This design was run with a modified .lib file in place of the original IHP SG13G2 PDK's. Gate delays, capacitances and power were changed (see the excerpt below), so these are not the results of the original IHP SG13G2. The PDK's .lef, .gds and wire RC files are unchanged.

## config.mk

```make
export PLATFORM = ihp-sg13g2
export DESIGN_NAME = seq_divider
export DESIGN_NICKNAME = d
export VERILOG_FILES = /design/src/rtl/seq_divider.sv
export SDC_FILE = /design/constraint.sdc
export NUM_CORES = 1
export LEC_CHECK = 0
export BUFFER_PORTS_ARGS = -buffer_cell sg13g2_buf_2
export CORE_MARGIN = 20
export CORE_UTILIZATION = 40
export CTS_CLUSTER_DIAMETER = 80
export CTS_CLUSTER_SIZE = 4
export DETAILED_ROUTE_END_ITERATION = 7
export LIB_FILES = /design/modified/sg13g2_stdcell_typ_1p20V_25C.lib
export PLACE_DENSITY = 0.65
export SYNTH_ARGS = -nofsm -noshare
export SYNTH_HDL_FRONTEND = slang
export SYNTH_SLANG_ARGS = --single-unit
```

## constraint.sdc

```tcl
create_clock -name clk -period 1.6 [get_ports clk]
set_clock_uncertainty 0.2 [all_clocks]
set_input_delay 0.08 -clock clk [delete_from_list [all_inputs] [get_ports clk]]
set_output_delay 0.08 -clock clk [all_outputs]
set_load 0.05 [all_outputs]
```

## src/rtl/seq_divider.sv

```systemverilog
// Multi-cycle restoring divider: one quotient bit per clock, start/busy/done handshake.
// Define SEQ_DIVIDER_SIGNED_EN to add the signed_op port for two's complement operation.
module seq_divider #(
  parameter int WIDTH = 8,
  parameter int CNT_W = $clog2(WIDTH + 1)
) (
  input  logic             clk,
  input  logic             rst,
  input  logic             start,
  input  logic [WIDTH-1:0] dividend,
  input  logic [WIDTH-1:0] divisor,
`ifdef SEQ_DIVIDER_SIGNED_EN
  input  logic             signed_op,
`endif
  output logic             busy,
  output logic             done,
  output logic [WIDTH-1:0] quotient,
  output logic [WIDTH-1:0] remainder,
  output logic             div_zero
);

  typedef enum logic [1:0] {
    IDLE,
    RUN,
    FIN
  } state_t;

  state_t             state_q;
  logic [CNT_W-1:0]   cnt_q;
  logic [2*WIDTH-1:0] part_q;
  logic [WIDTH-1:0]   dvs_q;
  logic               qneg_q;
  logic               rneg_q;
  logic               busy_q;
  logic               done_q;
  logic               dz_q;
  logic [WIDTH-1:0]   quo_q;
  logic [WIDTH-1:0]   rem_q;

  logic               sop;
  logic [WIDTH-1:0]   a_mag;
  logic [WIDTH-1:0]   b_mag;
  logic [2*WIDTH:0]   trial;
  logic [WIDTH:0]     hi;
  logic [WIDTH:0]     diff;
  logic [2*WIDTH-1:0] part_d;
  logic [WIDTH-1:0]   quo_d;
  logic [WIDTH-1:0]   rem_d;

`ifdef SEQ_DIVIDER_SIGNED_EN
  assign sop = signed_op;
`else
  assign sop = 1'b0;
`endif

  // The core always works on magnitudes; signs are restored on write-back.
  always_comb begin
    a_mag = dividend;
    b_mag = divisor;
    if (sop && dividend[WIDTH-1]) a_mag = {WIDTH{1'b0}} - dividend;
    if (sop && divisor[WIDTH-1])  b_mag = {WIDTH{1'b0}} - divisor;
  end

  // Keep the shifted-out bit so the trial compare never overflows.
  always_comb begin
    trial  = {part_q, 1'b0};
    hi     = trial[2*WIDTH:WIDTH];
    diff   = hi - {1'b0, dvs_q};
    part_d = trial[2*WIDTH-1:0];
    if (hi >= {1'b0, dvs_q}) begin
      part_d = {diff[WIDTH-1:0], trial[WIDTH-1:1], 1'b1};
    end
    quo_d = part_d[WIDTH-1:0];
    rem_d = part_d[2*WIDTH-1:WIDTH];
    if (qneg_q) quo_d = {WIDTH{1'b0}} - part_d[WIDTH-1:0];
    if (rneg_q) rem_d = {WIDTH{1'b0}} - part_d[2*WIDTH-1:WIDTH];
  end

  always_ff @(posedge clk or posedge rst) begin
    if (rst) begin
      state_q <= IDLE;
      cnt_q   <= '0;
      part_q  <= '0;
      dvs_q   <= '0;
      qneg_q  <= 1'b0;
      rneg_q  <= 1'b0;
      busy_q  <= 1'b0;
      done_q  <= 1'b0;
      dz_q    <= 1'b0;
      quo_q   <= '0;
      rem_q   <= '0;
    end else begin
      done_q <= 1'b0;
      case (state_q)
        IDLE: begin
          if (start) begin
            busy_q <= 1'b1;
            qneg_q <= sop & (dividend[WIDTH-1] ^ divisor[WIDTH-1]);
            rneg_q <= sop & dividend[WIDTH-1];
            if (divisor == '0) begin
              quo_q   <= '1;
              rem_q   <= dividend;
              dz_q    <= 1'b1;
              state_q <= FIN;
            end else begin
              dvs_q   <= b_mag;
              part_q  <= {{WIDTH{1'b0}}, a_mag};
              cnt_q   <= CNT_W'(WIDTH);
              dz_q    <= 1'b0;
              state_q <= RUN;
            end
          end
        end
        RUN: begin
          part_q <= part_d;
          cnt_q  <= cnt_q - 1'b1;
          if (cnt_q == CNT_W'(1)) begin
            quo_q   <= quo_d;
            rem_q   <= rem_d;
            state_q <= FIN;
          end
        end
        FIN: begin
          done_q  <= 1'b1;
          busy_q  <= 1'b0;
          state_q <= IDLE;
        end
        default: state_q <= IDLE;
      endcase
    end
  end

  assign busy      = busy_q;
  assign done      = done_q;
  assign quotient  = quo_q;
  assign remainder = rem_q;
  assign div_zero  = dz_q;

endmodule
```

## ihp-sg13g2_excerpts/config.mk

```make
# From ihp-sg13g2/config.mk (excerpt)
# A value set with ?= is a default, which the design's own settings replace.
export DONT_USE_CELLS += \
sg13g2_lgcp_1 \
sg13g2_sighold \
sg13g2_slgcp_1 \
sg13g2_dfrbp_2
export CORE_MARGIN ?= 17.5
export PLACE_DENSITY ?= 0.65
export MIN_ROUTING_LAYER    ?= Metal2
export MAX_ROUTING_LAYER    ?= Metal5
```

## ihp-sg13g2_excerpts/tech.lef

```lef
# From ihp-sg13g2/lef/sg13g2_tech.lef (excerpt)
LAYER Metal2
  TYPE ROUTING ;
  DIRECTION VERTICAL ;
  PITCH 0.48 ;
  WIDTH 0.20 ;
END Metal2
LAYER Metal3
  TYPE ROUTING ;
  DIRECTION HORIZONTAL ;
  PITCH 0.42 ;
  WIDTH 0.20 ;
END Metal3
LAYER Metal4
  TYPE ROUTING ;
  DIRECTION VERTICAL ;
  PITCH 0.48 ;
  WIDTH 0.20 ;
END Metal4
LAYER Metal5
  TYPE ROUTING ;
  DIRECTION HORIZONTAL ;
  PITCH 0.42 ;
  WIDTH 0.20 ;
END Metal5
# From ihp-sg13g2/lef/sg13g2_stdcell.lef (excerpt)
SITE CoreSite
  CLASS CORE ;
  SIZE 0.48 BY 3.78 ;
END CoreSite
```

## ihp-sg13g2_excerpts/setRC.tcl

```tcl
# From ihp-sg13g2/setRC.tcl (excerpt)
# Resistance in kohm and capacitance in pF, per um of wire. Final timing uses extracted values instead.
set_layer_rc -layer Metal2 -resistance 2.53519E-03 -capacitance 1.69121E-04
set_layer_rc -layer Metal3 -resistance 1.54329E-03 -capacitance 1.82832E-04
set_layer_rc -layer Metal4 -resistance 6.31424E-04 -capacitance 1.66454E-04
set_layer_rc -layer Metal5 -resistance 6.84051E-04 -capacitance 8.57431E-05
set_wire_rc -signal -resistance 2.07259E-03 -capacitance 1.73072E-04
set_wire_rc -clock -resistance 2.48603E-03 -capacitance 1.44812E-04
```

## ihp-sg13g2_excerpts/modified/cells.lib

```liberty
/* modified .lib (not the original values) */
/* Excerpt of the modified library that the flow read. It holds, for a selection of cell families,
   the type with the most instances after synthesis (run 1). It also covers part of the worst setup
   path after synthesis (run 1). Some of that path's arcs have their delay table, with only the
   index points near the path's slews and loads. Further tables are examples, with their first few
   index points only. Everything else is left out. */
/* /design/modified/sg13g2_stdcell_typ_1p20V_25C.lib (modified) */
library (sg13g2_stdcell_typ_1p20V_25C) {
  delay_model : table_lookup;
  capacitive_load_unit (1,pf);
  leakage_power_unit : "1pW";
  time_unit : "1ns";
  voltage_unit : "1V";
  input_threshold_pct_fall : 50;
  input_threshold_pct_rise : 50;
  nom_voltage : 1.2;
  output_threshold_pct_fall : 50;
  output_threshold_pct_rise : 50;
  slew_lower_threshold_pct_fall : 20;
  slew_lower_threshold_pct_rise : 20;
  slew_upper_threshold_pct_fall : 80;
  slew_upper_threshold_pct_rise : 80;
  power_lut_template (POWER_7x7ds1) {
    variable_1 : input_transition_time;
    variable_2 : total_output_net_capacitance;
  }
  lu_table_template (TIMING_DELAY_7x7ds1) {
    variable_1 : input_net_transition;
    variable_2 : total_output_net_capacitance;
  }
  power_lut_template (passive_POWER_7x1ds1) {
    variable_1 : input_transition_time;
  }
  cell (sg13g2_a21oi_1) {
    area : 9.072;
    cell_leakage_power : 147.675;
    pin (Y) {
      direction : "output";
      function : "!((A1*A2)+B1)";
    }
    pin (A1) {
      direction : "input";
      capacitance : 0.00226044;
    }
    pin (A2) {
      direction : "input";
      capacitance : 0.00228712;
    }
    pin (B1) {
      direction : "input";
      capacitance : 0.00215872;
    }
  }
  cell (sg13g2_a21oi_2) {
    area : 14.5152;
    pin (Y) {
      direction : "output";
      function : "!((A1*A2)+B1)";
      timing () {
        related_pin : "A2";
        timing_sense : negative_unate;
        timing_type : combinational;
        cell_fall (TIMING_DELAY_7x7ds1) {
          index_1 ("0.0966, 0.174, 0.3294");
          index_2 ("0.001, 0.0468, 0.078");
          values ( \
            "0.0680135, 0.173559, 0.237561", \
            "0.0857702, 0.205504, 0.272155", \
            "0.110177, 0.258261, 0.332644" \
          );
        }
      }
    }
    pin (A1) {
      direction : "input";
      capacitance : 0.00435978;
    }
    pin (A2) {
      direction : "input";
      capacitance : 0.00456021;
    }
    pin (B1) {
      direction : "input";
      capacitance : 0.00423008;
    }
  }
  cell (sg13g2_and2_1) {
    area : 9.072;
    cell_leakage_power : 126.601;
    pin (X) {
      direction : "output";
      function : "(A*B)";
      timing () {
        related_pin : "A";
        timing_sense : positive_unate;
        timing_type : combinational;
        cell_rise (TIMING_DELAY_7x7ds1) {
          index_1 ("0.0186, 0.0966");
          index_2 ("0.001, 0.0234, 0.039");
          values ( \
            "0.0742532, 0.151292, 0.200239", \
            "0.110306, 0.188434, 0.237297" \
          );
        }
      }
    }
    pin (A) {
      direction : "input";
      capacitance : 0.00269511;
    }
    pin (B) {
      direction : "input";
      capacitance : 0.00268829;
    }
  }
  cell (sg13g2_buf_1) {
    area : 7.2576;
    cell_leakage_power : 118.039;
    pin (X) {
      direction : "output";
      function : "A";
    }
    pin (A) {
      direction : "input";
      capacitance : 0.00208232;
    }
  }
  cell (sg13g2_buf_4) {
    area : 14.5152;
    pin (X) {
      direction : "output";
      function : "A";
      timing () {
        related_pin : "A";
        timing_sense : positive_unate;
        timing_type : combinational;
        cell_fall (TIMING_DELAY_7x7ds1) {
          index_1 ("0.0186, 0.0966");
          index_2 ("0.001, 0.0936");
          values ( \
            "0.0618202, 0.12538", \
            "0.0988466, 0.163404" \
          );
        }
      }
    }
    pin (A) {
      direction : "input";
      capacitance : 0.00340598;
    }
  }
  cell (sg13g2_dfrbpq_1) {
    area : 48.9888;
    cell_leakage_power : 622.83;
    pin (Q) {
      direction : "output";
      function : "IQ";
      timing () {
        related_pin : "CLK";
        timing_sense : non_unate;
        timing_type : rising_edge;
        cell_rise (TIMING_DELAY_7x7ds1) {
          index_1 ("0.0186, 0.0966");
          index_2 ("0.001, 0.0234");
          values ( \
            "0.153186, 0.217125", \
            "0.190005, 0.254508" \
          );
        }
      }
    }
    pin (CLK) {
      direction : "input";
      capacitance : 0.00240962;
      internal_power () {
        rise_power (passive_POWER_7x1ds1) {
          index_1 ("0.0186, 0.0966, 0.174");
          values ( \
            "0.0113782, 0.0109803, 0.0110075" \
          );
        }
      }
    }
    pin (D) {
      direction : "input";
      capacitance : 0.00123507;
    }
    pin (RESET_B) {
      direction : "input";
      capacitance : 0.00442539;
    }
    ff (IQ,IQN) {
      clear : "RESET_B'";
      clocked_on : "CLK";
      next_state : "D";
    }
  }
  cell (sg13g2_inv_1) {
    area : 5.4432;
    cell_leakage_power : 82.5342;
    pin (Y) {
      direction : "output";
      function : "!(A)";
      timing () {
        related_pin : "A";
        timing_sense : negative_unate;
        timing_type : combinational;
        cell_rise (TIMING_DELAY_7x7ds1) {
          index_1 ("0.0186, 0.0966, 0.174");
          index_2 ("0.001, 0.0234, 0.039");
          values ( \
            "0.0164518, 0.0679175, 0.10251", \
            "0.0318667, 0.101903, 0.137874", \
            "0.0395674, 0.128824, 0.16899" \
          );
        }
      }
      internal_power () {
        related_pin : "A";
        rise_power (POWER_7x7ds1) {
          index_1 ("0.0186, 0.0966, 0.174");
          index_2 ("0.001, 0.0234");
          values ( \
            "0.00173094, 0.00222588", \
            "0.00173043, 0.00195037", \
            "0.0019396, 0.00188687" \
          );
        }
      }
    }
    pin (A) {
      direction : "input";
      capacitance : 0.0030395;
    }
  }
  cell (sg13g2_mux2_1) {
    area : 18.144;
    cell_leakage_power : 231.559;
    pin (X) {
      direction : "output";
      function : "(!S*A0)+(S*A1)";
      timing () {
        related_pin : "A1";
        timing_sense : positive_unate;
        timing_type : combinational;
        cell_rise (TIMING_DELAY_7x7ds1) {
          index_1 ("0.0186, 0.0966, 0.174");
          index_2 ("0.001, 0.0234");
          values ( \
            "0.0754567, 0.150126", \
            "0.109018, 0.185355", \
            "0.13152, 0.210434" \
          );
        }
      }
    }
    pin (A0) {
      direction : "input";
      capacitance : 0.00283616;
    }
    pin (A1) {
      direction : "input";
      capacitance : 0.0029423;
    }
    pin (S) {
      direction : "input";
      capacitance : 0.00515132;
    }
  }
  cell (sg13g2_nand2_1) {
    area : 7.2576;
    cell_leakage_power : 99.1196;
    pin (Y) {
      direction : "output";
      function : "!(A*B)";
      timing () {
        related_pin : "A";
        timing_sense : negative_unate;
        timing_type : combinational;
        cell_rise (TIMING_DELAY_7x7ds1) {
          index_1 ("0.0186, 0.0966, 0.174");
          index_2 ("0.001, 0.0234, 0.039");
          values ( \
            "0.0170385, 0.0651452, 0.097572", \
            "0.0327792, 0.0971347, 0.130718", \
            "0.0406345, 0.122481, 0.160076" \
          );
        }
      }
    }
    pin (A) {
      direction : "input";
      capacitance : 0.00259734;
    }
    pin (B) {
      direction : "input";
      capacitance : 0.00268031;
    }
  }
  cell (sg13g2_nor2_1) {
    area : 7.2576;
    cell_leakage_power : 118.581;
    pin (Y) {
      direction : "output";
      function : "!(A+B)";
    }
    pin (A) {
      direction : "input";
      capacitance : 0.00316231;
    }
    pin (B) {
      direction : "input";
      capacitance : 0.00303582;
    }
  }
  cell (sg13g2_nor2b_2) {
    area : 12.7008;
    pin (Y) {
      direction : "output";
      function : "!(A+!B_N)";
      timing () {
        related_pin : "A";
        timing_sense : negative_unate;
        timing_type : combinational;
        cell_fall (TIMING_DELAY_7x7ds1) {
          index_1 ("0.0186, 0.0966, 0.174");
          index_2 ("0.001, 0.0468");
          values ( \
            "0.0188491, 0.0716392", \
            "0.0369378, 0.115067", \
            "0.046456, 0.147726" \
          );
        }
      }
    }
    pin (A) {
      direction : "input";
      capacitance : 0.00589852;
    }
    pin (B_N) {
      direction : "input";
      capacitance : 0.00278769;
    }
  }
  cell (sg13g2_o21ai_1) {
    area : 9.072;
    cell_leakage_power : 105.111;
    pin (Y) {
      direction : "output";
      function : "!((A1+A2)*B1)";
      timing () {
        related_pin : "A2";
        timing_sense : negative_unate;
        timing_type : combinational;
        cell_rise (TIMING_DELAY_7x7ds1) {
          index_1 ("0.0186, 0.0966");
          index_2 ("0.001, 0.0234");
          values ( \
            "0.0590686, 0.218528", \
            "0.0887764, 0.254512" \
          );
        }
      }
      internal_power () {
        related_pin : "B1";
        rise_power (POWER_7x7ds1) {
          index_1 ("0.0186, 0.0966, 0.174");
          index_2 ("0.001, 0.0234, 0.039");
          values ( \
            "0.00153626, 0.00200214, 0.00199522", \
            "0.00139714, 0.00178803, 0.00182338", \
            "0.00153165, 0.00165681, 0.0017805" \
          );
        }
      }
    }
    pin (A1) {
      direction : "input";
      capacitance : 0.00364127;
    }
    pin (A2) {
      direction : "input";
      capacitance : 0.00360785;
    }
    pin (B1) {
      direction : "input";
      capacitance : 0.0034664;
    }
  }
  cell (sg13g2_or2_1) {
    area : 9.072;
    cell_leakage_power : 106.852;
    pin (X) {
      direction : "output";
      function : "(A+B)";
      timing () {
        related_pin : "A";
        timing_sense : positive_unate;
        timing_type : combinational;
        cell_fall (TIMING_DELAY_7x7ds1) {
          index_1 ("0.0186, 0.0966, 0.174");
          index_2 ("0.001, 0.0234, 0.039");
          values ( \
            "0.0732554, 0.124327, 0.152789", \
            "0.0964495, 0.148171, 0.176658", \
            "0.11265, 0.165701, 0.194407" \
          );
        }
      }
    }
    pin (A) {
      direction : "input";
      capacitance : 0.00187625;
    }
    pin (B) {
      direction : "input";
      capacitance : 0.00174581;
    }
  }
  cell (sg13g2_xnor2_1) {
    area : 14.5152;
    cell_leakage_power : 202.558;
    pin (Y) {
      direction : "output";
      function : "!(A^B)";
      timing () {
        related_pin : "A";
        timing_sense : non_unate;
        timing_type : combinational;
        cell_rise (TIMING_DELAY_7x7ds1) {
          index_1 ("0.0186, 0.0966");
          index_2 ("0.001, 0.0234, 0.039");
          values ( \
            "0.0527642, 0.180823, 0.268057", \
            "0.0794797, 0.212026, 0.299613" \
          );
        }
      }
    }
    pin (A) {
      direction : "input";
      capacitance : 0.00590288;
    }
    pin (B) {
      direction : "input";
      capacitance : 0.00534273;
    }
  }
}
```

The following results are with the modified .lib, not the original.
Cells and area after synthesis (run 1), for the excerpt's cell types:

Cells by type
* dfrbpq_1: number 49, area 2400.5 sq um
* o21ai_1: number 48, area 435.5 sq um
* inv_1: number 35, area 190.5 sq um
* nand2_1: number 24, area 174.2 sq um
* a21oi_1: number 15, area 136.1 sq um
* buf_1: number 14, area 101.6 sq um
* nor2_1: number 12, area 87.1 sq um
* mux2_1: number 9, area 163.3 sq um
* or2_1: number 9, area 81.6 sq um
* and2_1: number 8, area 72.6 sq um
* xnor2_1: number 5, area 72.6 sq um
* a21oi_2: number 2, area 29.0 sq um
* buf_4: number 1, area 14.5 sq um
* nor2b_2: number 1, area 12.7 sq um
* other types (16): number 92, area 954.0 sq um
* all cells: number 324, area 4925.7 sq um

Cell delays on the worst setup path before layout (run 1):

Ideal clock, no wire load.

* path kind: register -> register
* launch clock arrival: 0.0000 ns

Arc by arc
* dfrbpq_1: timing arc CLK->Q, edges rise->rise, input transition 0.0000 ns, fanout 5, load 0.0199 pF, arc delay 0.1983 ns
* nor2b_2: timing arc A->Y, edges rise->fall, input transition 0.0880 ns, fanout 4, load 0.0137 pF, arc delay 0.0558 ns
* a221oi_1: timing arc B2->Y, edges fall->rise, input transition 0.0390 ns, fanout 4, load 0.0127 pF, arc delay 0.2175 ns
* a21oi_2: timing arc A2->Y, edges rise->fall, input transition 0.2241 ns, fanout 4, load 0.0129 pF, arc delay 0.1272 ns
* nor2_2: timing arc B->Y, edges fall->rise, input transition 0.0793 ns, fanout 2, load 0.0078 pF, arc delay 0.0665 ns
* a221oi_1: timing arc A2->Y, edges rise->fall, input transition 0.0565 ns, fanout 1, load 0.0033 pF, arc delay 0.0808 ns
* buf_4: timing arc A->X, edges fall->fall, input transition 0.0863 ns, fanout 5, load 0.0175 pF, arc delay 0.1054 ns
* or2_1: timing arc A->X, edges fall->fall, input transition 0.0302 ns, fanout 1, load 0.0078 pF, arc delay 0.0921 ns
* buf_8: timing arc A->X, edges fall->fall, input transition 0.0335 ns, fanout 10, load 0.0317 pF, arc delay 0.0802 ns
* o21ai_1: timing arc A2->Y, edges fall->rise, input transition 0.0276 ns, fanout 1, load 0.0030 pF, arc delay 0.0767 ns
* mux2_1: timing arc A1->X, edges rise->rise, input transition 0.0742 ns, fanout 1, load 0.0012 pF, arc delay 0.1001 ns

* arrival: 1.2008 ns
* data required time: 1.2840 ns
* slack: 0.0832 ns

The following results are with the modified .lib, not the original.
==> results.yml, run 1 <==
yosys:
  synth_seq_cells: 49
  syn_nets: 343
  yosysWarnings: 1
  avgSynthCellArea_um2: 15.2
  ys_types: 30
  synth.area.top_cells: "dfrbpq_1, o21ai_1, nand3_1, inv_1, nand2_1"
  yosysSeqAreaShare: 0.487
  yosys.area.top_type: "dfrbpq_1"
  yosysTopAreaCellShare: 0.487
  netlist_instances: 324
  synth_area_mm2: 0.00493
floorplanning:
  row_count: 28
  core-area_mm2: 0.0117
  die_w_um: 151
  dieArea_mm2: 0.0228
  start_util: 0.422
  taps: 0
  ios: 38
  dieHeight_um: 151
run:
  drv_cap: 0
grt:
  grt_first_pass_wirelength_um: 15300
  gr-total-overflow: 0
  antenna_found_initial: 0
  grtUsageTotal: 0.0596
  grt_pass1_vias: 2534
  grt_max_degree: 9
cells_and_area:
  fin_area_mm2: 0.00600
  mostFrequentLayoutCells: "buf_2, o21ai_1, dfrbpq_1, inv_1, buf_1"
  syn_to_final_growth_pct: 21.8
  instances_no_fill: 422
  layout-drive-gt1-share: 0.180
  final_common_cell: "buf_2"
  antennaDiodeCount: 0
  nets: 436
placement:
  pre_cts_slack_ns: -0.00477
  hpwl_um: 7410
  portBuffers: 37
  finalWeightedCongestion: 0.486
  placed_area_mm2: 0.00541
  place_inst: 380
detailed_routing:
  wl_um: 9730
  metal2_length_um: 5230
  route.metal3.wl_um: 4240
  vias: 2522
  route.detailed.drc: 0
  drt.antenna.violating_nets: 0
  wl_metal4_um: 260
  vias_per_cell: 5.98
  drtIter0Drc: 85
  wl_per_cell_um: 23.1
  dr.pass1.iters: 4
timing:
  max_slew.worst_pin.slew_ns: 0.275
  finalHoldViolCount: 0
  fanout_violations: 0
  fin_ws_ns: 0.0552
  drv_slew: 0
  setup_viol: 0
  rsz0062_at_grt: "true"
  min_period_ns: 1.54
  period_share: 0.966
  fmax_mhz: 647
  relSlewSlack: 0.890
  fin_setup_tns_ns: 0
clock_network:
  cts_sinks: 49
  cts_buffer_depth: 2
  ctsHtreeMaxLevel: 3
  cts-root-buf: "buf_4"
  cts_buffers: 9
  insertion_delay_ns: 0.23
  cts_tree: "built"
  clk_pin_slew_ns: 0.05
worst_hold_path:
  hp-class: "reg2reg"
critical_path:
  worstSetupStartpointType: "flip-flop"
  path_class: "reg2reg"
  cp.required_ns: 1.51
  cp_data_arrival_time_ns: 1.46
  path_max_fanout: 6
  crit_path_end_kind: "flip-flop"
power:
  p_per_area_mw_per_mm2: 983
  leakage_nw: 597
  power.total_mw: 5.90
  ir_drop_v: 0.00697
outcome:
  status: "finished clean"
Yosys cell counts:
cell and number:
nor4_1 5, nor2b_2 1, o21ai_1 48, or2_1 9
nor3_1 10, xnor2_1 5, nor2_1 12, nand3b_1 2
a22oi_1 10, nor2b_1 11, nor2_2 2, nand3_1 22
and4_1 1, buf_1 14, nand4_1 6, nand2_1 24
inv_1 35, mux2_1 9, buf_4 1, nand2b_1 10
and2_1 8, buf_8 1, dfrbpq_1 49, and3_1 2
a221oi_1 3, a21o_1 4, a21oi_1 15, xor2_1 2
or2_2 1, a21oi_2 2
critical path, stage by stage, from the launching register on:
cell and delay (ns):
dfrbpq_2 0.20, nor2b_1 0.12, a221oi_1 0.05, buf_2 0.11, nor2_1 0.10, nor2_2 0.06
a221oi_1 0.18, or2_2 0.14, buf_2 0.11, nand4_1 0.10, nand3_1 0.06
metrics by stage:
| stage | hold WS [ns] | util |
|---|---|---|
| final | 0.0873 | 0.513 |
| after global routing | 0.105 | 0.513 |
| after CTS | 0.0918 | 0.506 |
| after detailed placement | 0.0429 | 0.463 |
| after global placement | 0.0389 | 0.463 |
| after floorplan | -0.0327 | - |
where the power goes:
group,switching [mW],internal (mW)
Clock,0.264,0.313
Sequential,0.250,2.44
Combinational,1.45,1.18
Total,1.97,3.93
registers in the layout, indices dropped and copies added, names as in the netlist:
signal and count:
part_q 16, dvs_q 8, quotient 8, remainder 8
cnt_q 4, state_q 2, busy 1, div_zero 1
done 1
cells by family after synthesis:
group           after synthesis  synth area share
compound gates               82             0.163
simple gates                126             0.229
buf+inv                      51            0.0670
xor+xnor                      7            0.0206
flops                        49             0.487
mux                           9            0.0332
final cells by class:
cell class,count,area (µm²)
flip-flops and latches,49,2400
clock buffers,16,194
fillers,691,5690
multi-input cells,224,2220
inverters,35,191
repair buffers,98,987
what timing repair did:
item	4_1_cts	5_1_grt
setup buffers	1	7
gates resized for setup	1	8
hold buffers	18	0
pin swaps	1	8
endpoints found under the hold margin	29	0
setup endpoints to repair	8	18
path summary, 6_finish.rpt:
kind / to / slack [ns] / cells after the start / startpoint
worst min-delay path: busy / 0.09 / 2 / busy
worst min register to register: busy / 0.09 / 2 / busy
worst max-delay path: remainder[3] / 0.06 / 10 / dvs_q[1]
min in group asynchronous: cnt_q[2] / 0.29 / 3 / rst
worst max register to register: remainder[3] / 0.06 / 10 / dvs_q[1]
max in group asynchronous: dvs_q[1] / 0.42 / 5 / rst
routing by layer:
| metal | vias to the layer above | share of wire | track usage |
|---|---|---|---|
| Metal1 | 1338 | - | - |
| Metal2 | 1137 | 0.54 | 0.148 |
| Metal3 | 47 | 0.44 | 0.0966 |
| Metal4 | 0 | 0.027 | 0 |
| Metal5 | - | 0 | 0 |
Note: power is estimated with default switching activity, not from simulation.
==> run 2, diff against run 1 <==
- clock period: 1.6 -> 1.4 ns (I/O delays scaled with it)
The following results are with the modified .lib, not the original.
==> results.yml, run 2 (synthesized netlist as in run 1, its figures left out) <==
outcome:
  status: "finished, violations left"
  violations: "setup timing"
detailed_routing:
  wl_um: 9800
  route.detailed.drc: 0
  metal2_length_um: 5570
  drtIter0Drc: 122
  wl_metal4_um: 270
  vias_per_cell: 5.65
  dr.pass1.iters: 4
  vias: 2546
  drt.antenna.violating_nets: 0
  route.metal3.wl_um: 3960
  wl_per_cell_um: 21.7
cells_and_area:
  layout-drive-gt1-share: 0.195
  multi_input_area_mm2: 0.00225
  nets: 465
  antennaDiodeCount: 0
  syn_to_final_growth_pct: 28.1
  largest_register_ff_count: 16
  nFillCells: 681
  final_common_cell: "buf_1"
  seqCellArea_mm2: 0.00241
  regMostFlops: "part_q"
  mostFrequentLayoutCells: "buf_1, buf_2, o21ai_1, dfrbpq_1, inv_1"
grt:
  grt_max_degree: 9
  grt_first_pass_wirelength_um: 15200
  antenna_found_initial: 0
  grt_pass1_vias: 2530
  gr-total-overflow: 0
  grtUsageTotal: 0.0596
floorplanning:
  dieHeight_um: 151
  dieArea_mm2: 0.0228
  row_count: 28
  core-area_mm2: 0.0117
  taps: 0
  ios: 38
  die_w_um: 151
  start_util: 0.422
critical_path:
  reg2reg_depth: 10
  worstPathCellList: "nor2b_2 > a221oi_1 > buf_2 > a21oi_2 > nor2_2 > a221oi_1 > buf_4 > nor3_1 > xnor2_1 > o21ai_1"
  path_max_fanout: 4
  cp_top_family: "compound AO/OA/AOI/OAI gates"
  crit_path_end_kind: "flip-flop"
  r2r_slack_ns: -0.12
  crit_slowest_cell: "a221oi_1"
  cp_data_arrival_time_ns: 1.42
  r2r-end: "part_q[8]"
  cpPeakStageDelay_ns: 0.20
  path_buf_inv: 2
  timing.rr.start: "dvs_q[0]"
  path_class: "reg2reg"
  cp_common_cell: "a221oi_1"
  worstSetupStartpointType: "flip-flop"
  cp.required_ns: 1.30
clock_network:
  clk_pin_slew_ns: 0.05
  insertion_delay_ns: 0.23
  cts_tree: "built"
  cts_buffers: 9
  ctsHtreeMaxLevel: 3
  cts-root-buf: "buf_4"
  cts_buffer_depth: 2
  cts_sinks: 49
timing:
  fin_setup_tns_ns: -1.36
  whs_ns: 0.0116
  fmax_mhz: 656
  min_period_ns: 1.52
  fanout_violations: 0
  relSlewSlack: 0.923
  fin_ws_ns: -0.124
  finalHoldViolCount: 0
  period_share: 1.09
  setup_viol: 18
  max_slew.worst_pin.slew_ns: 0.193
  drv_slew: 0
  rsz0062_at_grt: "true"
worst_hold_path:
  worstHoldStart: "divisor[1]"
  min_path_cells: 6
  hp-class: "in2reg"
  hold_path_end: "state_q[0]"
placement:
  finalWeightedCongestion: 0.492
  portBuffers: 37
  hpwl_um: 7640
power:
  leakage_nw: 565
  p_per_area_mw_per_mm2: 1140
  ir_drop_v: 0.0164
run:
  drv_cap: 0
[run 2: timing repair]
action                                  in CTS  in global routing
pin swaps                                    9                 11
setup buffers                                7                  2
resized for setup                           10                  3
endpoints found under the setup margin      18                 18
endpoints found under the hold margin       27                  0
hold buffers                                18                  0
gates cloned                                 0                  0
[run 2: worst reg2reg max path: cells and delay by family (launching register included)]
kind / cells / stage delay, ns
AOI/OAI and AO/OA: 4 / 0.45
xor gates and xnor gates: 1 / 0.10
buffers and inverters: 2 / 0.28
DFF: 1 / 0.19
and+or+nand+nor: 3 / 0.19
[run 2: worst max-delay path by stage]
stage / from / to / depth (start not counted)
after detailed placement: dvs_q[1] / part_q[8] / 9
after global routing: dvs_q[0] / part_q[8] / 10
final: dvs_q[0] / part_q[8] / 10
after global placement: dvs_q[1] / part_q[8] / 9
after CTS: dvs_q[0] / part_q[8] / 10
after floorplan: dvs_q[1] / part_q[0] / 10
[run 2: power breakdown]
part	switching, mW	internal, mW	total (mW)
sequential	0.250	2.79	3.04
clock	0.301	0.358	0.660
combinational	1.81	1.67	3.48
total	2.36	4.82	7.18
[run 2: cell type report]
cell class | instances | share of cell area
Clock buffer | 16 | 0.0308
Inverter | 35 | 0.0302
Multi-Input combinational cell | 224 | 0.357
Sequential cell | 49 | 0.381
Timing Repair Buffer | 127 | 0.201
[run 2: per-stage QoR]
step | worst slack, ns | power (mW) | std cells | util | instance area [µm²]
floorplan | -0.0909 | 5.29 | 324 | - | 4940
detailed placement | -0.139 | 6.20 | 410 | 0.487 | 5690
finish | -0.124 | 7.18 | 451 | 0.540 | 6310
CTS | -0.104 | 7.07 | 449 | 0.536 | 6260
global route | -0.205 | 7.61 | 451 | 0.540 | 6310
global placement | -0.0598 | 6.14 | 410 | 0.487 | 5690
[run 2: metal layers]
layer   vias up  global-route usage  share of wire
Metal1     1409                   -              -
Metal3       45              0.0919           0.40
Metal5        -                   0              0
Metal2     1092               0.154           0.57
Metal4        0                   0          0.028
==> run 3, diff against run 2 <==
- CORE_UTILIZATION: 40 -> 25
- PLACE_DENSITY: 0.65 -> 0.45
- REMOVE_ABC_BUFFERS: not set -> 1
The following results are with the modified .lib, not the original.
==> results.yml, run 3 (synthesized netlist as in run 1, its figures left out) <==
clock_network:
  cts-root-buf: "buf_8"
  cts_sinks: 49
  insertion_delay_ns: 0.17
  cts_buffer_depth: 2
  cts_buffers: 9
  ctsHtreeMaxLevel: 3
  clk_pin_slew_ns: 0.03
  cts_tree: "built"
timing:
  max_slew.worst_pin.slew_ns: 0.233
  relSlewSlack: 0.907
  fmax_mhz: 664
  finalHoldViolCount: 0
  whs_ns: 0.0103
  period_share: 1.08
  fin_setup_tns_ns: -0.980
  rsz0062_at_grt: "true"
  drv_slew: 0
  setup_viol: 18
  fanout_violations: 0
  fin_ws_ns: -0.105
  min_period_ns: 1.51
detailed_routing:
  drt.antenna.violating_nets: 0
  dr.pass1.iters: 4
  wl_per_cell_um: 23.9
  drtIter0Drc: 124
  vias: 2506
  route.detailed.drc: 0
  wl_um: 10700
  vias_per_cell: 5.61
cells_and_area:
  mostFrequentLayoutCells: "buf_2, o21ai_1, dfrbpq_1, buf_1, inv_1"
  nFillCells: 1295
  largest_register_ff_count: 16
  regMostFlops: "part_q"
  layout-drive-gt1-share: 0.195
  fin_area_mm2: 0.00634
  antennaDiodeCount: 0
  final_common_cell: "buf_2"
  syn_to_final_growth_pct: 28.8
  nets: 461
worst_hold_path:
  hp-class: "in2async"
floorplanning:
  core-area_mm2: 0.0191
  start_util: 0.258
  ios: 38
  row_count: 36
  dieArea_mm2: 0.0325
  taps: 0
  dieHeight_um: 180
  die_w_um: 180
critical_path:
  crit_path_end_kind: "flip-flop"
  timing.rr.start: "dvs_q[0]"
  cp_data_arrival_time_ns: 1.35
  worstSetupStartpointType: "flip-flop"
  r2r_slack_ns: -0.11
  cp.required_ns: 1.24
  path_max_fanout: 4
  reg2reg_depth: 9
  r2r-end: "part_q[14]"
  path_class: "reg2reg"
placement:
  hpwl_um: 8530
  placed_area_mm2: 0.00576
  portBuffers: 37
  finalWeightedCongestion: 0.496
run:
  drv_cap: 0
grt:
  grt_first_pass_wirelength_um: 16800
  grt_max_degree: 9
  antenna_found_initial: 0
  grtUsageTotal: 0.0451
  gr-total-overflow: 0
  grt_pass1_vias: 2675
power:
  leakage_nw: 1320
  power.total_mw: 7.36
  ir_drop_v: 0.0161
  p_per_area_mw_per_mm2: 1160
outcome:
  status: "finished, violations left"
  violations: "setup timing"
==> run 3: changes by cell type in the layout (fill, tap and decap cells not counted), moves of 5 or more <==
| cell | change |
|---|---|
| buf_1 | -8 |
| buf_2 | +5 |
| buf_8 | +10 |
| buf_4 | -9 |
==> run 3: how the worst max path moves through the flow <==
| stage | slack [ns] | start | depth (start not counted) | to |
|---|---|---|---|---|
| detailed placement | -0.13 | dvs_q[0] | 10 | part_q[14] |
| CTS | -0.09 | dvs_q[1] | 9 | part_q[14] |
| floorplan | -0.43 | cnt_q[0] | 8 | remainder[4] |
| finish | -0.11 | dvs_q[0] | 9 | part_q[14] |
| global route | -0.21 | dvs_q[0] | 9 | part_q[14] |
| global placement | -0.12 | dvs_q[0] | 10 | remainder[6] |
==> run 3: worst max-delay path: stages (launching register included) <==
cell      delay, ns
dfrbpq_1       0.17
nor2b_2        0.08
a221oi_1       0.13
buf_2          0.12
a21oi_2        0.07
nand3b_1       0.11
a21o_1         0.15
a221oi_1       0.19
nor3_2         0.08
o21ai_1        0.08
==> run 3: where the power goes <==
part / total, mW / switching (mW) / internal, mW
clock network: 0.948 / 0.333 / 0.613
logic: 3.38 / 1.78 / 1.61
registers: 3.03 / 0.240 / 2.79
==> run 3: timing repair <==
action                                  4_1_cts  5_1_grt
setup buffers                                 0        1
pin swaps                                     5        5
hold endpoints to repair                     20        0
hold buffers                                 16        0
endpoints found under the setup margin       18       20
gates resized for setup                       6        3
==> run 3: area by class of cell <==
cell class,instances,area (µm²),share of cell area
clock buffer,16,276,0.0435
inverter,35,191,0.0300
multi-input combinational,224,2230,0.351
sequential,49,2400,0.379
timing repair buffer,123,1250,0.197
==> run 3: per-layer routing <==
| metal | share of wire | wire length [µm] | track usage | up-vias |
|---|---|---|---|---|
| Metal1 | - | - | - | 1392 |
| Metal2 | 0.52 | 5560 | 0.103 | 1106 |
| Metal3 | 0.48 | 5100 | 0.0797 | 8 |
| Metal4 | 0.0032 | 34 | 0 | 0 |
| Metal5 | 0 | 0 | 0 | - |
==> run 3: stage by stage <==
step | instances | utilization | setup WS (ns)
6_report | 447 | 0.333 | -0.105
2_1_floorplan | 308 | - | -0.428
3_5_place_dp | 414 | 0.302 | -0.128
5_1_grt | 447 | 0.333 | -0.207
3_3_place_gp | 414 | 0.302 | -0.117
4_1_cts | 446 | 0.331 | -0.0878
